`src/rtl/countdown_pkg.sv`:
```
// Shared types for the countdown sequencing controller.
package countdown_pkg;

  localparam int STATE_W = 2;

  typedef enum logic [STATE_W-1:0] {
    IDLE  = 2'd0,
    RUN   = 2'd1,
    PAUSE = 2'd2,
    DONE  = 2'd3
  } countdown_state_t;

endpackage

```
`src/rtl/countdown_core.sv`:
```
// N-bit count register: synchronous load, saturating decrement, resets to all ones.
module countdown_core #(
  parameter int N = 7
) (
  input  logic         clk,
  input  logic         reset,
  input  logic         load,
  input  logic [N-1:0] load_val,
  input  logic         dec,
  output logic [N-1:0] value
);

  always_ff @(posedge clk or posedge reset) begin
    if (reset) begin
      value <= '1;
    end else if (load) begin
      value <= load_val;
    end else if (dec && (value != '0)) begin
      value <= value - 1'b1;
    end
  end

endmodule

```
`src/rtl/countdown_ctrl.sv`:
```
// Button-driven countdown sequencer: edge detect, tick prescaler, IDLE/RUN/PAUSE/DONE FSM.
// All actions land on the edge that samples the button rising; one action per cycle.
module countdown_ctrl
  import countdown_pkg::*;
#(
  parameter int N        = 7,
  parameter int TICK_DIV = 50_000_000
) (
  input  logic                clk,
  input  logic                reset,
  input  logic                start_btn,
  input  logic                pause_btn,
  input  logic                step_btn,
  input  logic [N-1:0]        load_value,
  output logic [N-1:0]        value,
  output logic                zero,
  output logic                busy,
  output logic                done_pulse,
  output logic [STATE_W-1:0]  state_o
);

  localparam int PSC_W = (TICK_DIV <= 1) ? 1 : $clog2(TICK_DIV);
  localparam logic [PSC_W-1:0] PSC_MAX = PSC_W'(TICK_DIV - 1);

  countdown_state_t state, state_nxt;
  logic [PSC_W-1:0] psc, psc_nxt;
  logic             start_prev, pause_prev, step_prev;
  logic             start_edge, pause_edge, step_edge;
  logic             load, dec, done_nxt;

  assign start_edge = start_btn & ~start_prev;
  assign pause_edge = pause_btn & ~pause_prev;
  assign step_edge  = step_btn  & ~step_prev;

  // Action decode; start outranks everything, then pause, step, tick.
  always_comb begin
    load      = 1'b0;
    dec       = 1'b0;
    done_nxt  = 1'b0;
    state_nxt = state;
    psc_nxt   = psc;
    if (start_edge) begin
      load    = 1'b1;
      psc_nxt = '0;
      if (load_value == '0) begin
        state_nxt = DONE;
        done_nxt  = 1'b1;
      end else begin
        state_nxt = RUN;
      end
    end else begin
      unique case (state)
        IDLE: begin
          dec = step_edge;
        end
        RUN: begin
          if (pause_edge) begin
            state_nxt = PAUSE;
          end else if (psc == PSC_MAX) begin
            psc_nxt = '0;
            dec     = 1'b1;
            if (value <= N'(1)) begin
              state_nxt = DONE;
              done_nxt  = 1'b1;
            end
          end else begin
            psc_nxt = psc + 1'b1;
          end
        end
        PAUSE: begin
          if (pause_edge) begin
            state_nxt = RUN;
          end else if (step_edge) begin
            dec = 1'b1;
            if (value <= N'(1)) begin
              state_nxt = DONE;
              done_nxt  = 1'b1;
            end
          end
        end
        DONE: ;
        default: ;
      endcase
    end
  end

  always_ff @(posedge clk or posedge reset) begin
    if (reset) begin
      state      <= IDLE;
      psc        <= '0;
      done_pulse <= 1'b0;
      start_prev <= 1'b0;
      pause_prev <= 1'b0;
      step_prev  <= 1'b0;
    end else begin
      state      <= state_nxt;
      psc        <= psc_nxt;
      done_pulse <= done_nxt;
      start_prev <= start_btn;
      pause_prev <= pause_btn;
      step_prev  <= step_btn;
    end
  end

  countdown_core #(.N(N)) u_core (
    .clk      (clk),
    .reset    (reset),
    .load     (load),
    .load_val (load_value),
    .dec      (dec),
    .value    (value)
  );

  assign zero    = (value == '0);
  assign busy    = (state == RUN);
  assign state_o = state;

endmodule

```
`config.mk`:
```
export PLATFORM = asap7
export DESIGN_NAME = countdown_ctrl
export DESIGN_NICKNAME = d
export VERILOG_FILES = /design/src/rtl/countdown_pkg.sv /design/src/rtl/countdown_core.sv /design/src/rtl/countdown_ctrl.sv
export SDC_FILE = /design/constraint.sdc
export NUM_CORES = 1
export LEC_CHECK = 0
export CAP_MARGIN = 20
export CORE_MARGIN = 2
export CORE_UTILIZATION = 50
export CORNER = BC
export DETAILED_ROUTE_END_ITERATION = 12
export DONT_BUFFER_PORTS = 1
export HOLD_SLACK_MARGIN = 10.0
export PLACE_DENSITY = 0.7
export SYNTH_ARGS = -nofsm -noshare
export SYNTH_HDL_FRONTEND = slang
export SYNTH_SLANG_ARGS = --single-unit
```
`constraint.sdc`:
```
# times in ps, capacitances in fF
create_clock -name clk -period 210 [get_ports clk]
set_input_delay 42 -clock clk [delete_from_list [all_inputs] [get_ports clk]]
set_output_delay 42 -clock clk [all_outputs]
set_load 2 [all_outputs]
```
==> flow_summary_export.csv, run 1 <==
group,metric,value,unit
power,total_leakage_power,26.19,nW
die,dieWidth,12.28,µm
sta,fin_skew,3.238,ps
sta,hold_viol_final,0,
global_routing,grt_pass1_wl,1153,µm
finish,final_nets,369,
synthesis,yosysWarnings,1,
routing,vias,2717,
die,die_h,12.28,µm
routing,route.detailed.drc,0,
power,power,802.7,µW
die,die_area,150.8,µm²
clock_network,cts_buffers,5,
worst_setup_path,cp-start-kind,"register",
synthesis,avgSynthCellArea,0.1411,µm²
worst_setup_path,cpLargestDelayFamily,"simple AND/OR/NAND/NOR gates",
routing,dr_wl_m4,74,µm
global_routing,grt_max_degree,27,
clock_network,cts-root-buf,"BUFx2",
finish,layout_commonest_cell,"BUFx3",
worst_setup_path,path_cells,"OR4x2 -> OR3x1 -> OR3x1 -> OR5x1 -> XOR2x2 -> AND2x2",
place,io_buffers,0,
hold_path,hold_class,"in2reg",
place,post-place-ws,-10.72,ps
die,core,66.48,µm²
clock_network,cts_tree,"built",
worst_setup_path,critPathCaptureType,"register",
outcome,violations,"setup timing",
worst_setup_path,cp_slowest_stage_delay,46,ps
sta,fmax,4566,MHz
finish,drive_above_1_share,41.01,%
synthesis,synth-simple-area-share,27.65,%
place,postPlaceCellArea,41.47,µm²
synthesis,ys_types,35,
finish,mostFrequentLayoutCells,"BUFx3, DFFASRHQNx1, TIEHIx1",
clock_network,clock_latency,38,ps
clock_network,path_clk_slew,25,ps
worst_setup_path,cp_max_fo,5,
outcome,outcome,"finished with violations",
routing,drtIter0Drc,60,
finish,fill_cells,366,
worst_setup_path,crit_top_cell,"OR3x1",
sta,drv_slew,0,
routing,wire_per_inst,1.724,µm
synthesis,ys_ff_latch,39,
global_routing,grt-ovfl-total,0,
sta,fin_ws,-9.024,ps
finish,n_antenna_cell,0,
synthesis,synthFlopType,"DFFASRHQNx1",
power,p_per_area,18010,nW/µm²
finish,area_growth,30.03,%
routing,viasPerCell,6.531,
finish,final_area,44.57,µm²
routing,dr.pass1.iters,4,
worst_setup_path,cp_data_required_time,235,ps
sta,hold_ws,11.85,ps
die,io_pins,24,
worst_setup_path,crit_arrival,244,ps
synthesis,synthXorXnorAreaFrac,5.615,%
routing,ant_nets,0,
global_routing,grt_pass1_vias,2566,
routing,wl,717,µm
job,cap_viol_max_count,0,
clock_network,h-tree-depth,2,
power,ir_drop,4.646,mV
sta,setup_violations,12,
global_routing,grt_util_all_layers,5.772,%
place,hpwl,538.1,µm
die,rows,30,
synthesis,synthAdderAreaFrac,0,%
place,place_congestion,0.5879,
sta,tightestPinTransition,131.8,ps
routing,m2Wirelength,256,µm
clock_network,clockBufferDepth,2,
sta,grt_setup_unrepaired,"true",
sta,fin_setup_tns,-46.40,ps
worst_setup_path,cpMaxStageDelayCell,"DFFASRHQNx1",
synthesis,synth_comb_area_leader,"simple AND/OR/NAND/NOR gates",
sta,period_needed,219.0,ps
clock_network,cts_sinks,39,
die,start_util,51.56,%
synthesis,synthArstFlopShare,100.0,%
worst_setup_path,path_class,"reg2reg",
sta,min_period_over_period,104.3,%
synthesis,synth-compound-area-share,18.29,%
synthesis,synth_area,34.28,µm²
synthesis,seq_area_frac_synth,43.13,%
sta,slew_headroom,58.81,%
synthesis,synth_cells,243,
routing,wl_m3,362,µm
worst_setup_path,crit_buf_inv,0,
==> synth_stat cells, types with 2 or more instances <==
master | n | share of area, %
AO31x2 | 2 | 1.4
OAI21x1 | 12 | 4.1
DFFASRHQNx1 | 39 | 43
OA211x2 | 4 | 1.4
AND5x1 | 4 | 1.4
BUFx2 | 6 | 1.3
OR2x2 | 7 | 1.8
OA21x2 | 10 | 3.0
NAND2x1 | 8 | 2.0
AOI21x1 | 2 | 0.68
OR3x1 | 14 | 3.6
AO21x1 | 21 | 5.4
XNOR2x2 | 6 | 2.8
AND3x1 | 22 | 5.6
AO32x1 | 2 | 0.68
NOR2x1 | 9 | 2.3
XOR2x2 | 6 | 2.8
OR5x1 | 5 | 1.7
INVx1 | 24 | 3.1
OR4x1 | 5 | 1.5
AND2x2 | 17 | 4.3
AND4x1 | 5 | 1.5
==> path summary, 6_finish.rpt <==
kind	startpoint	end	slack (ps)	depth (start not counted)
max	psc[4]$_DFFE_PP0P_	psc[24]$_DFFE_PP0P_	-9	6
min	load_value[2]	u_core.value[2]$_DFFE_PP1P_	12	2
max reg2reg	psc[4]$_DFFE_PP0P_	psc[24]$_DFFE_PP0P_	-9	6
min reg2reg	state_o[0]$_DFFE_PP0P_	state_o[0]$_DFFE_PP0P_	49	1
max in group asynchronous	reset	psc[19]$_DFFE_PP0P_	124	2
min in group asynchronous	reset	start_prev$_DFF_PP0_	17	1
==> flip-flops by register name, summed over array words and instances, names as in the netlist <==
register / count
psc: 26
pause_prev: 1
step_prev: 1
u_core.value: 7
start_prev: 1
state_o: 2
done_pulse: 1
==> routing by layer <==
| layer | global-route usage (%) | vias to the layer above | share of wire (%) |
|---|---|---|---|
| M5 | 1.681 | 0 | 3.2 |
| M6 | 0 | 0 | 0 |
| M1 | - | 1044 | - |
| M7 | 0 | - | 0 |
| M2 | 12.22 | 1487 | 36 |
| M4 | 2.010 | 22 | 10 |
| M3 | 12.07 | 164 | 50 |
==> area by class of cell <==
type                            instances  area (µm²)  area share, %
Sequential cell                        39       14.78          33.17
Timing Repair Buffer                   76       6.605          14.82
Tap cell                               60       1.750          3.925
Clock buffer                            6      0.4374         0.9814
Multi-Input combinational cell        171       18.15          40.73
Tie cell                               39       1.706          3.827
Inverter                               25       1.137          2.552
==> what timing repair did <==
action	CTS	global route
setup endpoints to repair	21	19
resized for setup	7	2
setup buffers	6	6
pin swaps	18	11
endpoints found under the hold margin	7	5
gates cloned	1	0
hold buffers	10	5
==> report_power, final <==
part           switching (mW)  total (mW)  internal (mW)
Combinational           0.211       0.424          0.213
Clock                  0.0859       0.124         0.0384
Sequential             0.0290       0.255          0.226
==> logic make-up (layout without fill, tap and decap cells) <==
group                     count (synthesis)  count (layout)
AOI/OAI and AO/OA                        57              58
DFF                                      39              39
other                                     1              39
and+or+nand+nor                         101             101
xor gates and xnor gates                 12              12
buffers and inverters                    33             107
==> metrics by stage <==
step                utilization [%]  instances
finish                        67.04        416
global route                  67.04        416
CTS                           65.50        405
detailed placement            62.37        383
global placement              62.37        383
floorplan                         -        281
No activity file was read; power rests on OpenSTA's default activity.
==> run 2: changes to the inputs <==
--- a/config.mk
+++ b/config.mk
@@ -12,7 +12,8 @@
 export DETAILED_ROUTE_END_ITERATION = 12
 export DONT_BUFFER_PORTS = 1
 export HOLD_SLACK_MARGIN = 10.0
-export PLACE_DENSITY = 0.7
+export MAX_ROUTING_LAYER = M5
+export PLACE_DENSITY = 0.75
 export SYNTH_ARGS = -nofsm -noshare
 export SYNTH_HDL_FRONTEND = slang
 export SYNTH_SLANG_ARGS = --single-unit
==> run 2 against run 1 <==
  * The run still ends with setup timing unresolved
  * Worst setup slack got worse by 1.4 ps
  * Via count is 2.5% higher
  * Fmax shrank 0.62%
  * Sequential share of layout area shrank 0.45 points
  * Die area did not move
  * Critical path depth increased by 1
  * Utilization increased by 0.92 points
  * Clock-buffer cell count is 2 higher
==> flow_summary_export.csv, run 2 (synthesis gave the netlist of run 1 again) <==
group,metric,value,unit
hold_path,min-delay-start,"load_value[6]",
clock_network,path_clk_slew,27,ps
die,core,66.48,µm²
outcome,violations,"setup timing",
sta,fin_ws,-10.39,ps
global_routing,grt_max_degree,27,
hold_path,whs_path_depth,2,
sta,fin_skew,4.357,ps
global_routing,grt_pass1_vias,2562,
sta,fmax,4537,MHz
worst_setup_path,cp_slowest_stage_delay,46,ps
place,hpwl,539.6,µm
outcome,outcome,"finished with violations",
clock_network,cts_tree,"built",
routing,wl,768,µm
place,dp.cells,382,
routing,wire_per_inst,1.846,µm
power,p_per_area,19010,nW/µm²
finish,final_nets,367,
sta,hold_ws,12.69,ps
worst_setup_path,r2r-end,"psc[17]$_DFFE_PP0P_",
finish,n_antenna_cell,0,
worst_setup_path,crit_arrival,257,ps
finish,stdcell_count,416,
die,die_area,150.8,µm²
worst_setup_path,cp_data_required_time,246,ps
die,io_pins,24,
die,dieWidth,12.28,µm
routing,dr.pass1.iters,4,
routing,viasPerCell,6.695,
worst_setup_path,r2r_setup_slack,-10,ps
worst_setup_path,path_class,"reg2reg",
clock_network,cts-root-buf,"BUFx2",
routing,vias,2785,
global_routing,grt_util_all_layers,7.925,%
worst_setup_path,r2r_start,"psc[5]$_DFFE_PP0P_",
sta,drv_slew,0,
worst_setup_path,crit_top_cell,"OR4x1",
clock_network,cts_buffers,5,
global_routing,grt-ovfl-total,0,
worst_setup_path,crit_buf_inv,1,
finish,drive_above_1_share,41.57,%
worst_setup_path,critPathCaptureType,"register",
clock_network,clockBufferDepth,2,
worst_setup_path,r2r_cells,7,
clock_network,clock_latency,40,ps
routing,route.detailed.drc,0,
die,die_h,12.28,µm
die,rows,30,
place,place_congestion,0.6371,
clock_network,cts_sinks,39,
sta,slew_headroom,62.05,%
sta,min_period_over_period,104.9,%
hold_path,hold-path-endpoint,"u_core.value[6]$_DFFE_PP1P_",
sta,period_needed,220.4,ps
finish,final_util,67.96,%
place,post-place-ws,-11.30,ps
routing,ant_nets,0,
worst_setup_path,cpMaxStageDelayCell,"DFFASRHQNx1",
sta,tightestPinTransition,121.4,ps
die,start_util,51.56,%
finish,area_growth,31.81,%
worst_setup_path,cp-start-kind,"register",
power,power,858.8,µW
sta,hold_viol_final,0,
routing,drtIter0Drc,89,
finish,top_register,"psc",
worst_setup_path,cp_max_fo,5,
sta,grt_setup_unrepaired,"true",
finish,multi_input_area,18.39,µm²
sta,setup_violations,10,
global_routing,grt_pass1_wl,1206,µm
power,total_leakage_power,26.54,nW
place,io_buffers,0,
worst_setup_path,path_cells,"OR4x2 -> OR4x1 -> BUFx3 -> OR2x2 -> OR4x1 -> AO221x1 -> OA21x2",
finish,mostFrequentLayoutCells,"BUFx3, DFFASRHQNx1, TIEHIx1",
finish,register_area,14.78,µm²
clock_network,h-tree-depth,2,
job,cap_viol_max_count,0,
worst_setup_path,cpLargestDelayFamily,"simple AND/OR/NAND/NOR gates",
power,ir_drop,4.779,mV
finish,fill_cells,342,
hold_path,hold_class,"in2reg",
finish,largest_reg_flops,26,
finish,layout_commonest_cell,"BUFx3",
-- run 2: cell count changes in the layout (fill, tap and decap cells not counted) --
| cell | change |
|---|---|
| BUFx8 | +2 |
| BUFx2 | +2 |
| BUFx3 | -8 |
| AND5x2 | +1 |
| AND5x1 | -1 |
| NOR2x2 | +1 |
| NOR2x1 | -1 |
| BUFx6f | +4 |
-- run 2: how the worst max path moves through the flow --
stage,to,from,cells after the start
floorplan,psc[25]$_DFFE_PP0P_,psc[4]$_DFFE_PP0P_,7
global placement,psc[24]$_DFFE_PP0P_,psc[5]$_DFFE_PP0P_,6
detailed placement,psc[24]$_DFFE_PP0P_,psc[5]$_DFFE_PP0P_,6
CTS,psc[24]$_DFFE_PP0P_,psc[4]$_DFFE_PP0P_,6
global route,psc[17]$_DFFE_PP0P_,psc[5]$_DFFE_PP0P_,7
finish,psc[17]$_DFFE_PP0P_,psc[5]$_DFFE_PP0P_,7
-- run 2: where the power goes --
part	total [mW]	switching (mW)	internal (mW)
sequential	0.253	0.0276	0.226
clock	0.171	0.0902	0.0809
combinational	0.435	0.220	0.215
-- run 2: layout make-up --
cell class,count,area share [%]
Multi-Input combinational cell,171,40.69
Sequential cell,39,32.72
Timing Repair Buffer,74,14.68
Tap cell,60,3.872
Tie cell,39,3.775
Inverter,25,2.517
Clock buffer,8,1.742
-- run 2: timing repair --
item / in CTS / in global routing
hold buffers: 12 / 5
pin swaps: 15 / 13
resized for setup: 6 / 4
setup buffers: 4 / 4
cloned: 0 / 1
endpoints found under the setup margin: 18 / 18
hold endpoints to repair: 9 / 4
-- run 2: routing by layer --
metal / part of all wire, % / wire length, µm / track usage, % / vias to the layer above
M3: 52 / 397 / 12.62 / 178
M1: - / - / - / 1042
M5: 3.0 / 23 / 1.762 / 0
M6: 0 / 0 / - / 0
M4: 9.9 / 76 / 1.639 / 25
M7: 0 / 0 / - / -
M2: 35 / 270 / 13.46 / 1540
-- run 2: per-stage QoR --
step,cell area [µm²],setup TNS [ps]
3_3_place_gp,41.67,-33.04
2_1_floorplan,35.98,-101.5
4_1_cts,44.18,-43.50
3_5_place_dp,41.67,-54.60
6_report,45.18,-47.12
5_1_grt,45.18,-105.3
==> run 3: changes to the inputs <==
--- a/config.mk
+++ b/config.mk
@@ -5,6 +5,7 @@
 export SDC_FILE = /design/constraint.sdc
 export NUM_CORES = 1
 export LEC_CHECK = 0
+export ABC_AREA = 1
 export CAP_MARGIN = 20
 export CORE_MARGIN = 2
 export CORE_UTILIZATION = 50
==> run 3 against run 2 <==
  * The flow now finishes without violations
  * Global-route usage decreased by 0.49 points
  * Utilization decreased by 5.4 points
  * Register-to-register slack improved by 17 ps
  * Cell count increased by 11%
  * Non-clock buffer count decreased by 36
  * Area after synthesis increased by 20%
  * Total power increased by 18%
  * Critical endpoint is now psc[23]$_DFFE_PP0P_
  * Largest cell class unchanged
  * Largest power group unchanged
  * Highest routed layer unchanged
==> flow_summary_export.csv, run 3 <==
group,metric,value,unit
outcome,outcome,"complete, no violations",
synthesis,yosys-top-cells-area,"DFFASRHQNx1, NAND2x1, NOR2x1",
clock_network,clockBufferDepth,2,
clock_network,cts_sinks,39,
clock_network,h-tree-depth,2,
synthesis,synth_top_area_cell,"DFFASRHQNx1",
power,p_per_area,20930,nW/µm²
finish,top_register,"psc",
worst_setup_path,r2r_cells,9,
worst_setup_path,cp_max_fo,7,
synthesis,yosysWarnings,1,
sta,fin_setup_tns,0,ps
sta,fin_ws,6.995,ps
sta,hold_ws,17.24,ps
synthesis,yosys-top-cells-count,"INVx1, DFFASRHQNx1, NAND2x1",
place,place_congestion,0.6153,
clock_network,cts_tree,"built",
place,post-place-ws,5.940,ps
finish,layout_commonest_cell,"INVx1",
worst_setup_path,cp_data_required_time,238,ps
global_routing,grt_util_all_layers,7.436,%
sta,period_needed,203.0,ps
worst_setup_path,path_class,"reg2reg",
finish,final_nets,407,
power,ir_drop,6.604,mV
synthesis,yosys.area.top_type_share,35.96,%
synthesis,seq_area_frac_synth,35.96,%
routing,drtIter0Drc,50,
job,cap_viol_max_count,0,
sta,grt_setup_unrepaired,"false",
power,total_leakage_power,25.35,nW
sta,drv_slew,0,
synthesis,synth_cells,319,
sta,tightestPinTransition,107.6,ps
die,core,77.45,µm²
global_routing,grt_max_degree,19,
place,io_buffers,0,
worst_setup_path,critPathCaptureType,"register",
routing,wire_per_inst,1.685,µm
die,start_util,53.09,%
die,die_area,170.8,µm²
die,die_h,13.07,µm
sta,fin_skew,4.043,ps
synthesis,ys_ff_latch,39,
sta,setup_violations,0,
routing,route.detailed.drc,0,
hold_path,hold_class,"in2reg",
finish,largest_reg_flops,26,
synthesis,ys_types,36,
synthesis,synth_area,41.12,µm²
finish,area_growth,17.84,%
hold_path,whs_path_depth,3,
routing,dr.pass1.iters,4,
die,rows,32,
die,dieWidth,13.07,µm
sta,hold_viol_final,0,
global_routing,grt-ovfl-total,0,
synthesis,synthFlopType,"DFFASRHQNx1",
worst_setup_path,cp-start-kind,"register",
worst_setup_path,crit_arrival,231,ps
sta,min_period_over_period,96.67,%
synthesis,synthArstFlopShare,100.0,%
die,io_pins,24,
routing,wl,775,µm
synthesis,avgSynthCellArea,0.1289,µm²
routing,viasPerCell,6.278,
global_routing,grt_pass1_vias,2697,
finish,mostFrequentLayoutCells,"INVx1, DFFASRHQNx1, TIEHIx1",
global_routing,grt_pass1_wl,1263,µm
sta,slew_headroom,66.37,%
synthesis,yosysMostFrequentCell,"INVx1",
routing,ant_nets,0,
clock_network,cts_buffers,5,
finish,n_antenna_cell,0,
sta,fmax,4926,MHz
finish,fill_cells,399,
finish,drive_above_1_share,27.53,%
clock_network,path_clk_slew,30,ps
clock_network,clock_latency,41,ps
routing,vias,2888,
clock_network,cts-root-buf,"BUFx2",
place,hpwl,612.1,µm
==> run 3: changes by cell type after synthesis, moves of 4 or more <==
cell and delta:
NAND2x1 +30, NOR2x1 +25, NOR2x2 +9, AOI21x1 +9, AO21x1 -4, XNOR2x2 -5, OAI21x1 +8, OR2x2 -6
INVx1 +20, NAND3x1 +8, OR3x1 -14, OR5x1 -4
==> run 3: cell families (layout without fill, tap and decap cells) <==
family                 Yosys count  count (layout)  share of synthesized area [%]
AND/OR/NAND/NOR                148             148                          35.53
flip-flops                      39              39                          35.96
AO/OA/AOI/OAI                   69              69                          18.76
buffers and inverters           55              94                          6.915
XOR/XNOR                         7               7                          2.730
other                            1              39                         0.1064
==> run 3: critical path, cell delays in order (launching register included) <==
cell         delay [ps]
DFFASRHQNx1          54
NOR2x2               16
NAND2x2              14
NOR2x2               15
NAND2x1              15
NOR2x2               14
NOR2x2               17
BUFx3                21
OAI21x1              10
OAI21x1              10
==> run 3: final cells by class <==
class	count	area (µm²)	area share [%]
well taps	64	1.866	3.852
flip-flops and latches	39	14.78	30.51
multi-input cells	224	23.69	48.90
inverters	48	2.274	4.695
clock buffers	6	0.5978	1.234
tie cells	39	1.706	3.521
clock inverters	2	0.1750	0.3611
repair buffers	38	3.353	6.921
==> run 3: per-stage QoR <==
stage	util, %	instance area [µm²]	instances	total power [mW]
6_report	62.56	48.45	460	1.014
5_1_grt	62.56	48.45	460	1.052
4_1_cts	61.37	47.53	454	0.9921
3_5_place_dp	59.06	45.74	432	0.8144
3_3_place_gp	59.06	45.74	432	0.8091
2_1_floorplan	-	42.78	357	0.7429
==> run 3: worst paths after layout <==
path	from	to	slack, ps
worst max-delay path	psc[1]$_DFFE_PP0P_	psc[23]$_DFFE_PP0P_	7
worst min-delay path	load_value[5]	done_pulse$_DFF_PP0_	17
worst max register to register	psc[1]$_DFFE_PP0P_	psc[23]$_DFFE_PP0P_	7
worst min register to register	psc[5]$_DFFE_PP0P_	psc[5]$_DFFE_PP0P_	50
max in group asynchronous	reset	psc[25]$_DFFE_PP0P_	126
min in group asynchronous	reset	psc[11]$_DFFE_PP0P_	19
==> run 3: routing by layer <==
metal	share of wire [%]	wire length, µm	vias up	GRT usage, %
M7	0	0	-	-
M6	0	0	0	-
M5	4.0	31	0	1.989
M4	7.5	58	24	1.373
M3	50	384	120	11.64
M2	39	301	1595	12.70
M1	-	-	1149	-
==> run 3: what timing repair did <==
action                                  CTS  global route
setup buffers                             0             6
hold buffers                             14             0
endpoints found under the setup margin    0            19
gates resized for setup                   0             7
hold endpoints to repair                 11             0
==> run 3: where the power goes <==
group | total (mW) | leakage, nW | internal [mW] | switching [mW]
clock network | 0.176 | 0.576 | 0.0717 | 0.104
registers | 0.299 | 4.10 | 0.252 | 0.0467
logic | 0.539 | 20.7 | 0.224 | 0.316
